## config.mk

```make
export PLATFORM = asap7
export DESIGN_NAME = pwm_hbridge_dt
export DESIGN_NICKNAME = d
export VERILOG_FILES = /design/src/rtl/pwm_pkg.sv /design/src/rtl/pwm_dead_timer.sv /design/src/rtl/pwm_hbridge_dt.sv
export SDC_FILE = /design/constraint.sdc
export NUM_CORES = 1
export LEC_CHECK = 0
export BUFFER_PORTS_ARGS = -buffer_cell BUFx3_ASAP7_75t_R
export CAP_MARGIN = 20
export CORE_MARGIN = 2
export CORE_UTILIZATION = 40
export CORNER = TC
export DETAILED_ROUTE_END_ITERATION = 10
export HOLD_SLACK_MARGIN = 6.0
export PLACE_DENSITY = 0.57
export SYNTH_ARGS = -nofsm -noshare
export SYNTH_HDL_FRONTEND = slang
export SYNTH_SLANG_ARGS = --single-unit
export TNS_END_PERCENT = 20
```

## constraint.sdc

```tcl
# times in ps, capacitances in fF
create_clock -name clk -period 735 [get_ports clk]
set_input_delay 36.75 -clock clk [delete_from_list [all_inputs] [get_ports clk]]
set_output_delay 36.75 -clock clk [all_outputs]
set_load 1 [all_outputs]
```

## src/rtl/pwm_pkg.sv

```systemverilog
// Shared types and defaults for the signed-duty H-bridge PWM.
package pwm_pkg;

    localparam int CNT_W_DEF    = 13;
    localparam int DEAD_CYC_DEF = 32;
    localparam int DEAD_W_DEF   = 6;

    typedef enum logic [2:0] {
        IDLE,
        DRV_A,
        DRV_B,
        DEAD,
        BRAKE
    } pwm_st_t;

    // Most-negative input maps to 2**(W-1), which still fits unsigned.
    function automatic logic [31:0] mag_of(input logic signed [31:0] v);
        return v[31] ? -v : v;
    endfunction

endpackage

```

## src/rtl/pwm_dead_timer.sv

```systemverilog
// Dead-time counter: after start, done pulses on the DEAD_CYC-th cycle.
module pwm_dead_timer #(
    parameter int DEAD_CYC = 32,
    parameter int DEAD_W   = 6
) (
    input  logic clk,
    input  logic rst,
    input  logic start,
    output logic done
);

    localparam logic [DEAD_W-1:0] LAST = DEAD_W'(DEAD_CYC - 1);

    logic [DEAD_W-1:0] dead_cnt;
    logic              busy;

    always_ff @(posedge clk) begin
        if (rst) begin
            dead_cnt <= '0;
            busy     <= 1'b0;
        end else if (start) begin
            dead_cnt <= '0;
            busy     <= 1'b1;
        end else if (busy) begin
            if (dead_cnt == LAST)
                busy <= 1'b0;
            else
                dead_cnt <= dead_cnt + DEAD_W'(1);
        end
    end

    assign done = busy && (dead_cnt == LAST);

endmodule

```

## src/rtl/pwm_hbridge_dt.sv

```systemverilog
// Signed-duty H-bridge PWM with period-aligned duty update,
// dead time on direction change / brake release, and brake mode.
module pwm_hbridge_dt
    import pwm_pkg::*;
#(
    parameter int CNT_W    = CNT_W_DEF,
    parameter int DEAD_CYC = DEAD_CYC_DEF,
    parameter int DEAD_W   = DEAD_W_DEF
) (
    input  logic               clk,
    input  logic               rst,
    input  logic               wrt_duty,
    input  logic signed [CNT_W:0] duty,
    input  logic               brake,
    output logic               CH_A,
    output logic               CH_B,
    output logic               period_strt,
    output logic               upd_pend
);

    localparam logic [CNT_W-1:0] CNT_MAX = '1;

    logic [CNT_W-1:0]      cnt;
    logic signed [CNT_W:0] shadow;
    logic signed [CNT_W:0] active;
    logic signed [CNT_W:0] act_eff;
    logic [31:0]           mag;
    logic                  cnt_zero;
    logic                  on;
    logic                  neg;
    logic                  pos;
    logic                  dead_start;
    logic                  dead_done;
    logic                  drv_a;
    logic                  drv_b;
    pwm_st_t               st;
    pwm_st_t               st_nxt;
    pwm_st_t               st_sgn;

    // The value loaded at cnt==0 governs that very cycle's decision.
    assign cnt_zero = (cnt == '0);
    assign act_eff  = cnt_zero ? shadow : active;
    assign mag      = mag_of(32'(act_eff));
    assign on       = (32'(cnt) < mag);
    assign neg      = act_eff[CNT_W];
    assign pos      = !neg && (act_eff != '0);
    assign st_sgn   = pos ? DRV_A : (neg ? DRV_B : IDLE);

    always_ff @(posedge clk) begin
        if (rst) begin
            cnt         <= '0;
            shadow      <= '0;
            active      <= '0;
            upd_pend    <= 1'b0;
            period_strt <= 1'b0;
        end else begin
            cnt         <= cnt + CNT_W'(1);
            period_strt <= (cnt == CNT_MAX);
            if (cnt_zero)
                active <= shadow;
            if (wrt_duty) begin
                shadow   <= duty;
                upd_pend <= 1'b1;
            end else if (cnt_zero) begin
                upd_pend <= 1'b0;
            end
        end
    end

    always_comb begin
        st_nxt     = st;
        dead_start = 1'b0;
        drv_a      = 1'b0;
        drv_b      = 1'b0;
        if (brake) begin
            st_nxt = BRAKE;
        end else begin
            unique case (st)
                IDLE:  if (cnt_zero) st_nxt = st_sgn;
                DRV_A: if (cnt_zero && !pos) st_nxt = neg ? DEAD : IDLE;
                DRV_B: if (cnt_zero && !neg) st_nxt = pos ? DEAD : IDLE;
                DEAD:  if (dead_done) st_nxt = st_sgn;
                BRAKE: st_nxt = DEAD;
                default: st_nxt = IDLE;
            endcase
            dead_start = (st_nxt == DEAD) && (st != DEAD);
        end
        if (st_nxt == BRAKE) begin
            drv_a = 1'b1;
            drv_b = 1'b1;
        end else begin
            drv_a = (st_nxt == DRV_A) && on;
            drv_b = (st_nxt == DRV_B) && on;
        end
    end

    always_ff @(posedge clk) begin
        if (rst) begin
            st   <= IDLE;
            CH_A <= 1'b0;
            CH_B <= 1'b0;
        end else begin
            st   <= st_nxt;
            CH_A <= drv_a;
            CH_B <= drv_b;
        end
    end

    pwm_dead_timer #(
        .DEAD_CYC(DEAD_CYC),
        .DEAD_W  (DEAD_W)
    ) u_dead (
        .clk  (clk),
        .rst  (rst),
        .start(dead_start),
        .done (dead_done)
    );

endmodule

```

# Word level (Yosys, flattened, before mapping)
# Cells that the tools add are included.
totals:
  register_bits: 55
  in_bits: 18
  output_inout_bits: 4
classes:
  add_sub_neg: 3
  magnitude_cmp: 1
  n_eq_ne: 11
  mux: 21
  bitwise_logic: 1
  n_reduce_logical: 15
op_table:
  columns: ["cell", "count"]
  rows:
  - ["less-than comparator 13 x 32 -> 1 bit", 1]
  - ["two-way mux 32 bit", 1]
  - ["negation 14 -> 32 bit", 1]
  - ["two-way mux 3 bit", 6]
  - ["case mux 3 bit (5 select lines)", 1]
  - ["two-way mux 14 bit", 1]
  - ["nonzero test 14 bit", 1]
  - ["adder 13 x 1 -> 13 bit (second input constant)", 1]
  - ["== test 13 bit (second input constant)", 1]
  - ["zero test 13 bit", 1]
  - ["== test 3 x 2 -> 1 bit (second input constant)", 4]
  - ["two-way mux 1 bit", 8]
  - ["two-way mux 2 bit", 4]
  - ["logical AND 1 bit", 7]
  - ["adder 6 x 1 -> 6 bit (second input constant)", 1]
  - ["== test 3 x 1 -> 1 bit (second input constant)", 2]
  - ["== test 3 bit (second input constant)", 2]
  - ["== test 6 x 5 -> 1 bit (second input constant)", 1]
  - ["zero test 3 bit", 1]
  - ["!= test 3 x 2 -> 1 bit (second input constant)", 1]
  - ["zero test 1 bit", 2]
  - ["AND reduction 2 bit", 1]
  - ["nonzero test 2 bit", 1]
  - ["OR reduction 2 bit", 1]
  - ["NOT 1 bit", 1]

# Depth between registers and ports, before layout
# Gate-level depths: netlist (run 1).
logic_depth:
  word_depth: 13
  mapped_depth: 13
  depth_no_buf: 10

# Hierarchy
# A second synthesis (run 1) with hierarchy kept.
unflattened:
  cells_unflattened: 348
  area_unflattened_um2: 45.052
modules_own_cells:
  columns: ["module", "n_inst", "cells_each", "area_each_um2"]
  rows:
  - ["pwm_hbridge_dt", 1, 311, 40.255]
  - ["pwm_dead_timer", 1, 37, 4.797]

# Worst setup path after synthesis (run 1)
# No wires, ideal clock.
synth_path:
  kind: "reg-to-reg"
  start: "register cnt[2]"
  end: "register u_dead.dead_cnt[1]"
  setup_time_ps: 20.6
  arrival_ps: 426.4
  required_ps: 714.4
  slack_ps: 288.0
  path_stages_with_launch: 12
  n_path_buf: 1
  period_less_slack_ps: 447.0
  cell_sequence: "DFFHQNx1 > AND4x2 > AND3x1 > BUFx3 > AND4x1 > OA222x2 > AND4x1 > NOR2x1 > OR4x1 > AND2x2 > NAND2x1 > AND4x1"
synth_via:
  elab_chain_cells: 13
  word_cells_on_any_way: 22
  classes_between: "eq/ne: 1; mux: 12; reduce/logical: 9"
synth_rtl:
  columns: ["item", "line", "text"]
  rows:
  - ["start, declared", "pwm_hbridge_dt.sv:23", "logic [CNT_W-1:0] cnt;"]
  - ["start signal, assigned", "pwm_hbridge_dt.sv:57", "cnt <= cnt + CNT_W'(1);"]
  - ["zero test 13 bit (*)", "pwm_hbridge_dt.sv:41", "assign cnt_zero = (cnt == '0);"]
  - ["two-way mux 14 bit", null, null]
  - ["nonzero test 14 bit or zero test 1 bit (tied branches)", "pwm_hbridge_dt.sv:46, pwm_hbridge_dt.sv:81", null]
  - ["logical AND 1 bit", "pwm_hbridge_dt.sv:46", "assign pos = !neg && (act_eff != '0);"]
  - ["zero test 1 bit", "pwm_hbridge_dt.sv:80", "DRV_A: if (cnt_zero && !pos) st_nxt = neg ? DEAD : IDLE;"]
  - ["logical AND 1 bit", "pwm_hbridge_dt.sv:80", null]
  - ["two-way mux 3 bit", "pwm_hbridge_dt.sv:80", null]
  - ["case mux 3 bit (5 select lines) (*)", "pwm_hbridge_dt.sv:78", "unique case (st)"]
  - ["two-way mux 3 bit (*)", "pwm_hbridge_dt.sv:75", "if (brake) begin"]
  - ["== test 3 x 2 -> 1 bit (*)", "pwm_hbridge_dt.sv:86", "dead_start = (st_nxt == DEAD) && (st != DEAD);"]
  - ["logical AND 1 bit (*)", "pwm_hbridge_dt.sv:86", null]
  - ["two-way mux 1 bit (*)", "pwm_hbridge_dt.sv:75", null]
  - ["OR reduction 2 bit (no source line) (*)", null, null]
  - ["end signal, assigned", "pwm_dead_timer.sv:28", "dead_cnt <= dead_cnt + DEAD_W'(1);"]
  - ["end, declared", "pwm_dead_timer.sv:14", "logic [DEAD_W-1:0] dead_cnt;"]
# Mark *: on every way between the ends. The rest lies on a longest branch, timed or not. The select of a mux whose other input is x is not followed.
# A chain may end at the register's enable or synchronous reset.

# Worst setup path after layout (run 1)
layout_path:
  start: "register cnt[4]"
  end: "register CH_B"
layout_via:
  elab_chain_cells: 13
  word_cells_on_any_way: 26
  classes_between: "add/sub: 1; order compare: 1; eq/ne: 2; mux: 14; reduce/logical: 8"
layout_rtl:
  columns: ["item", "line", "text"]
  rows:
  - ["parallel branches: the longest is 12 deep, another holds negation 14 -> 32 bit", null, null]
  - ["two-way mux 1 bit (*)", "pwm_hbridge_dt.sv:88", "if (st_nxt == BRAKE) begin"]
  - ["end signal, assigned", "pwm_hbridge_dt.sv:105", "CH_B <= drv_b;"]
  - ["end, declared", "pwm_hbridge_dt.sv:16", "output logic CH_B,"]
# Mark *: on every way between the ends. The select of a mux whose other input is x is not followed.

==> reports/metrics.cfg, run 1 <==
[floorplanning]
pin_count = 22
std_cell_rows = 40
die-area_um2 = 231
die_w_um = 15.2
core_um2 = 120
initial_core_util = 0.417
die_h_um = 15.2

[finish]
drive_above_1_share = 0.334
area_delta_synth_final_pct = 9.45
diodes = 0
nets = 442

[power]
pwr_density_cell_mw_per_mm2 = 4590
leakagePower_nw = 44.8
ir_drop_mv = 2.50
total_power_w = 0.000252

[placement]
routabilityCongestion = 0.566
dp_hpwl_um = 718
portBuffers = 21

[detailed_routing]
drtIter0Drc = 130
wl_um = 945
viasPerCell = 6.96
drc_errors = 0
wl_per_cell_um = 1.87
dr.pass1.iters = 4
vias = 3513
ant_nets = 0

[sta]
fmax_ghz = 1.78
tns_ps = 0
grt_setup_unrepaired = no
fin_crit_sh = 0.763
timing.final.crit_period_ps = 561
max-slew-margin-rel = 0.311
skew_ps = 5.25
finalSetupViolCount = 0
hold_viol = 0
drv_slew = 0
worst_pin_slew_ps = 221

[grt]
overflow = 0
grt_use_total = 0.0506
grt_pass1_vias = 3242
grt_pass1_wl_um = 1540
grt_max_degree = 29

[synth]
synth_cell_types = 39
ys_seq_area_frac = 0.320
syn_area_per_cell_um2 = 0.125
synth_seq_cells = 55
ys.flop_type = DFFHQNx1
async_flop_share = 0
syn_inst = 400
syn_nets = 418
yosysWarningCount = 1
syn_area_um2 = 50.1

[setup_path]
cp.arrival_ps = 619
critical_path.startpoint = cnt[4]
r2r-start = cnt[4]
critical_path_class = flip-flop to flip-flop
cp.required_ps = 793
critPathMaxFanout = 22
cp-end-kind = flip-flop
start_kind = flip-flop

[min_path]
worst_hold_path_type = input pin to flip-flop
min_from = rst

[clock_tree]
cts_root_buf = BUFx4
cts_sinks = 55
clk_path_buf_depth = 2
cts.clk_slew.worst_paths_ps = 32
cts_buffers = 5
postCtsSetupBuffers = 0
cts.htree.levels = 2
clock_latency_ps = 62
tritoncts = done

[run_status]
status = finished clean

[run]
cap_violations = 0

==> layout make-up <==
type,instances,area (µm²)
fill,603,65.3
multi-input combinational,296,31.1
sequential,55,16.0
timing repair buffer,39,3.16
tap,80,2.33
inverter,27,1.18
clock buffer,7,0.919
clock inverter,1,0.117
==> sequential cells by signal, summed over array words and instances (netlist names) <==
register,count
CH_A,1
u_dead.dead_cnt,6
st,3
cnt,13
u_dead.busy,1
shadow,14
CH_B,1
period_strt,1
active,14
upd_pend,1
==> cells in the mapped netlist (6+ instances only) <==
master    number  share of area
AND2x2        22          0.038
AND3x1        32          0.056
AND4x1        20          0.041
AO21x1        24          0.042
AOI21x1        8          0.019
BUFx2         17          0.025
DFFHQNx1      55           0.32
INVx1         27          0.024
NAND2x1       38          0.066
NOR2x1        17          0.030
OA211x2       24          0.056
OA21x2         8          0.016
OAI21x1       13          0.030
OR2x2         10          0.017
OR3x1         21          0.037
OR4x1          7          0.014
OR5x1          7          0.016
XNOR2x2       11          0.035
XOR2x2         6          0.019
==> where the power goes <==
group	total [W]	internal (W)	switching, W
sequential	0.000101	0.0000956	0.00000591
clock	0.0000545	0.0000248	0.0000297
combinational	0.0000957	0.0000481	0.0000476
==> critical path, stage by stage (launching register included) <==
cell	delay, ps
DFFHQNx1	82
AND4x2	51
AND3x1	88
AND3x1	59
NOR2x1	58
OA31x2	52
XNOR2x2	32
XNOR2x2	36
OR5x1	47
OA21x2	20
AO32x1	29
==> worst paths after layout <==
path / slack [ps] / depth (start not counted) / end
setup reg to reg: 174 / 10 / CH_B
hold / removal: 13 / 3 / u_dead.busy
setup / recovery: 174 / 10 / CH_B
hold reg to reg: 60 / 1 / u_dead.dead_cnt[5]
==> placed cells by master, fill, tap and decap left out, drive strengths merged, types with 3 or more instances in the layout <==
cell type | Yosys | routed
DFFHQN | 55 | 55
BUF | 22 | 46
NAND2 | 39 | 39
AND3 | 32 | 32
INV | 27 | 28
AO21 | 25 | 25
OA211 | 24 | 24
AND2 | 22 | 22
AND4 | 22 | 22
OR3 | 21 | 21
NOR2 | 17 | 17
OAI21 | 13 | 13
XNOR2 | 11 | 11
OR2 | 10 | 10
AOI21 | 8 | 8
OA21 | 8 | 8
OR5 | 7 | 7
OR4 | 7 | 7
XOR2 | 6 | 6
AOI22 | 3 | 3
OA22 | 3 | 3
AO22 | 3 | 3
==> kinds of logic (layout without fill, tap and decap cells) <==
family	after synthesis	after routing	share of synthesized area
flops	55	55	0.320
buf+inv	49	74	0.0593
simple gates	181	181	0.338
xor+xnor	17	17	0.0544
compound gates	98	98	0.228
==> what timing repair did <==
action,4_1_cts,5_1_grt
resized for setup,0,0
hold buffers,17,0
hold endpoints to repair,26,0
==> through the flow <==
| step | hold WS, ps | instances | worst slack, ps | utilization | cell area (µm²) |
|---|---|---|---|---|---|
| after floorplan | 43.7 | 400 | 288 | - | 50.1 |
| after CTS | 10.8 | 505 | 177 | 0.457 | 54.9 |
| after global placement | 60.1 | 480 | 192 | 0.438 | 52.6 |
| after global routing | 9.28 | 505 | 154 | 0.457 | 54.9 |
| final | 12.8 | 505 | 174 | 0.457 | 54.9 |
| after detailed placement | 60.8 | 480 | 181 | 0.438 | 52.6 |
==> layer usage <==
layer | GRT usage | vias up | wire length [µm]
M6 | 0 | 0 | 0
M7 | 0 | - | 0
M5 | 0.0111 | 0 | 11
M3 | 0.0921 | 113 | 417
M4 | 0.0196 | 11 | 63
M2 | 0.124 | 1906 | 452
M1 | - | 1483 | -
Note: power is estimated with default switching activity, not from simulation.
==> run 2: changes to the inputs <==
==> constraint.sdc (replaced) <==
# times in ps, capacitances in fF
create_clock -name clk -period 550 [get_ports clk]
set_input_delay 27.5 -clock clk [delete_from_list [all_inputs] [get_ports clk]]
set_output_delay 27.5 -clock clk [all_outputs]
set_load 1 [all_outputs]
==> reports/metrics.cfg, run 2 (synthesized netlist as in run 1, its figures left out) <==
[sta]
max-slew-margin-rel = 0.301
grt_setup_unrepaired = no
timing.final.crit_period_ps = 513
fin_ws_ps = 36.9
worst_pin_slew_ps = 224
tns_ps = 0
fin_crit_sh = 0.933
finalSetupViolCount = 0
hold_viol = 0
drv_slew = 0
fmax_ghz = 1.95
skew_ps = 4.80

[finish]
drive_above_1_share = 0.360
layout_commonest_cell = DFFHQNx1
reg_top3 = active (14), shadow (14), cnt (13)
diodes = 0
nets = 459
area_delta_synth_final_pct = 11.7
final_cell_mix = DFFHQNx1, NAND2x1, AND3x1, BUFx3

[setup_path]
critical_path_class = flip-flop to flip-flop
cp.arrival_ps = 562
cpMostUsedCell = AND4x1
crit_chain = AND4x2 -> AND3x1 -> BUFx3 -> AND4x1 -> OA222x2 -> AND4x1 -> NOR2x1 -> OR4x1 -> AND2x2 -> NAND2x1 -> AND4x1
cp.required_ps = 598
cp-end-kind = flip-flop
r2r-start = cnt[2]
critPathMaxFanout = 13
slowest_stage = DFFHQNx1
critical_path.startpoint = cnt[2]
max_stage_delay_ps = 78
start_kind = flip-flop

[floorplanning]
die_h_um = 15.2
initial_core_util = 0.417
die_w_um = 15.2
core_um2 = 120
std_cell_rows = 40
die-area_um2 = 231
pin_count = 22

[grt]
grt_pass1_wl_um = 1640
overflow = 0
grt_use_total = 0.0538
grt_max_degree = 44
use_m4 = 0.0188
grt_use_m3 = 0.107
grtUsagem2 = 0.125
busiest_layer = M2
grt_pass1_vias = 3373

[power]
leakagePower_nw = 46.4
ir_drop_mv = 2.46
pwr_density_cell_mw_per_mm2 = 5870

[detailed_routing]
drtIter0Drc = 74
dr.pass1.iters = 3
wl_per_cell_um = 1.95
viasPerCell = 7.01
vias = 3661
wl_um = 1020
ant_nets = 0
drc_errors = 0

[placement]
dp_hpwl_um = 763
portBuffers = 21
dp_slack_ps = 40.8
routabilityCongestion = 0.557

[clock_tree]
cts_buffers = 5
tritoncts = done
cts_resized = 0
cts_root_buf = BUFx4
clock_latency_ps = 62
cts.clk_slew.worst_paths_ps = 32
cts_sinks = 55
clk_path_buf_depth = 2
cts.htree.levels = 2

[run]
cap_violations = 0

[min_path]
min_from = rst
worst_hold_path_type = input pin to flip-flop

[run_status]
status = finished clean

run 2: changes by cell type in the layout (fill, tap and decap cells not counted), sizes merged:
cell / delta
BUF: +17
run 2: where the power goes:
| group | total [W] | switching, W | internal, W |
|---|---|---|---|
| clock network | 0.0000613 | 0.0000397 | 0.0000215 |
| logic | 0.000132 | 0.0000657 | 0.0000664 |
| registers | 0.000135 | 0.00000742 | 0.000128 |
run 2: worst max-delay path: cells and delay by family, from the launching register on:
kind,cells,cell delay [ps]
compound gates,1,38
simple gates,9,337
buf+inv,1,42
flops,1,78
run 2: cell type report:
class	count	area [µm²]
clock buffers	7	0.656
inverters	27	1.18
well taps	80	2.33
multi-input cells	296	31.1
flip-flops and latches	55	16.0
clock inverters	1	0.117
fillers	632	64.2
repair buffers	56	4.53
run 2: through the flow:
stage / power [W] / utilization / instances / hold slack [ps] / cell area, µm²
after CTS: 0.000329 / 0.462 / 516 / 6.74 / 55.5
final: 0.000328 / 0.466 / 522 / 7.35 / 56.0
after detailed placement: 0.000269 / 0.444 / 489 / 56.1 / 53.4
after global placement: 0.000269 / 0.444 / 489 / 56.1 / 53.4
after global routing: 0.000340 / 0.466 / 522 / 6.13 / 56.0
after floorplan: 0.000254 / - / 400 / 34.5 / 50.1
run 2: per-layer routing:
metal | wire length (µm) | part of all wire
M2 | 444 | 0.44
M5 | 13 | 0.013
M7 | 0 | 0
M3 | 489 | 0.48
M4 | 72 | 0.071
M6 | 0 | 0
run 2: final timing paths:
path,end,slack (ps),depth (start not counted)
max reg2reg,u_dead.dead_cnt[3],37,11
max,u_dead.dead_cnt[3],37,11
min,active[2],7,3
min reg2reg,u_dead.dead_cnt[5],60,1
run 2: what timing repair did:
action,in CTS,in global routing
hold buffers,19,6
setup endpoints to repair,0,0
endpoints found under the hold margin,27,6
setup buffers,0,0
==> run 3: changes to the inputs <==
--- a/config.mk
+++ b/config.mk
@@ -13,6 +13,7 @@
 export DETAILED_ROUTE_END_ITERATION = 10
 export HOLD_SLACK_MARGIN = 6.0
 export PLACE_DENSITY = 0.57
+export RECOVER_POWER = 50
 export SYNTH_ARGS = -nofsm -noshare
 export SYNTH_HDL_FRONTEND = slang
 export SYNTH_SLANG_ARGS = --single-unit
==> reports/metrics.cfg, run 3 (synthesized netlist as in run 1, its figures left out) <==
[run_status]
status = finished clean

[grt]
busiest_layer = M2
grt_use_m3 = 0.107
grt_pass1_wl_um = 1640
overflow = 0
grt_max_degree = 44
use_m4 = 0.0188
grt_pass1_vias = 3373
grt_use_total = 0.0538
grtUsagem2 = 0.125

[min_path]
worstHoldEndpoint = st[0]
worst_hold_path_type = input pin to flip-flop
min_from = brake
hold_depth = 4

[detailed_routing]
drc_errors = 0
wl_per_cell_um = 1.95
drtIter0Drc = 85
dr.pass1.iters = 4
wl_m3_um = 487
viasPerCell = 6.99
wl_m4_um = 72
ant_nets = 0
wl_um = 1020
vias = 3650
wl_m2_um = 445

[finish]
nets = 459
layout_commonest_cell = DFFHQNx1
n_fill_cell = 635
final_core_util = 0.464
final_cell_mix = DFFHQNx1, NAND2x1, BUFx2, AND3x1, INVx1
post-route-cell-area_um2 = 55.8
area_delta_synth_final_pct = 11.2
reg_top3 = active (14), shadow (14), cnt (13)
diodes = 0
drive_above_1_share = 0.357
instances_no_fill = 522

[setup_path]
cp-end-kind = flip-flop
cp.arrival_ps = 576
r2r-start = cnt[2]
max_stage_delay_ps = 78
rr_worst_depth = 10
critical_path_class = flip-flop to flip-flop
critPathMaxFanout = 19
r2r-end = CH_A
start_kind = flip-flop
cp.required_ps = 608
slowest_stage = DFFHQNx1
path_buf_inv = 0
critical_path.top_delay_family = simple AND/OR/NAND/NOR gates
crit_chain = AND4x2 -> NAND3x1 -> OR5x1 -> AO22x2 -> OR4x1 -> AND4x2 -> OR4x1 -> OR5x1 -> AO211x2 -> AO32x1
r2r_slack_ps = 32

[sta]
max-slew-margin-rel = 0.301
grt_setup_unrepaired = no
finalSetupViolCount = 0
timing.hold.ws_ps = 9.29
worst_pin_slew_ps = 224
fmax_ghz = 1.93
skew_ps = 5.08
tns_ps = 0
drv_slew = 0
timing.final.crit_period_ps = 518
hold_viol = 0
fin_crit_sh = 0.941

[clock_tree]
cts_resized = 0
cts_root_buf = BUFx4
cts_buffers = 5
postCtsSetupBuffers = 0
hold_buffers = 19
clk_path_buf_depth = 2
clock_latency_ps = 62
cts.clk_slew.worst_paths_ps = 33
cts.htree.levels = 2
tritoncts = done
cts_sinks = 55

[placement]
dpl_cell_area_um2 = 53.4
dp_hpwl_um = 763
portBuffers = 21
routabilityCongestion = 0.557
dp.cells = 489

[floorplanning]
core_um2 = 120
die_w_um = 15.2
pin_count = 22
initial_core_util = 0.417
std_cell_rows = 40
die-area_um2 = 231
die_h_um = 15.2

[run]
cap_violations = 0

[power]
pwr_density_cell_mw_per_mm2 = 5880
leakagePower_nw = 46.1
ir_drop_mv = 2.46

==> run 3: changes by cell type in the layout (fill, tap and decap cells not counted) <==
| cell | delta |
|---|---|
| BUFx2 | +6 |
| BUFx3 | -6 |
| NAND3x1 | +1 |
| NAND3x2 | -1 |
==> run 3: layout make-up <==
cell class	instances	area, µm²	share of cell area
clock inverters	1	0.117	0.00209
repair buffers	56	4.45	0.0797
clock buffers	7	0.656	0.0118
inverters	27	1.18	0.0212
well taps	80	2.33	0.0418
multi-input cells	296	31.0	0.556
flip-flops and latches	55	16.0	0.288
==> run 3: worst max path at each step <==
stage,slack [ps],cells after the start,start,end
6_report,32,10,cnt[2],CH_A
5_1_grt,19,10,cnt[2],CH_A
4_1_cts,39,11,cnt[2],u_dead.dead_cnt[3]
3_5_place_dp,41,11,cnt[2],u_dead.dead_cnt[3]
3_3_place_gp,48,11,cnt[2],u_dead.dead_cnt[3]
2_1_floorplan,103,11,cnt[2],u_dead.dead_cnt[1]
==> run 3: power breakdown <==
group | switching [W] | internal (W) | total [W]
registers | 0.00000733 | 0.000128 | 0.000135
logic | 0.0000654 | 0.0000660 | 0.000131
clock network | 0.0000397 | 0.0000215 | 0.0000612
total | 0.000112 | 0.000215 | 0.000328
==> run 3: layer usage <==
layer  vias to the layer above  part of all wire
M7                           -                 0
M6                           0                 0
M5                           0             0.012
M4                          13             0.071
M3                         134              0.48
M2                        1985              0.44
M1                        1518                 -
==> run 3: through the flow <==
step | worst slack, ps | total power [W]
4_1_cts | 39.1 | 0.000329
6_report | 32.4 | 0.000328
3_5_place_dp | 40.8 | 0.000269
2_1_floorplan | 103 | 0.000254
3_3_place_gp | 48.1 | 0.000269
5_1_grt | 19.4 | 0.000340
==> run 3: worst reg2reg max path: cells and delay by family, from the launching register on <==
kind	cells	stage delay, ps
AND/OR/NAND/NOR	7	338
AO/OA/AOI/OAI	3	98
flip-flops	1	78
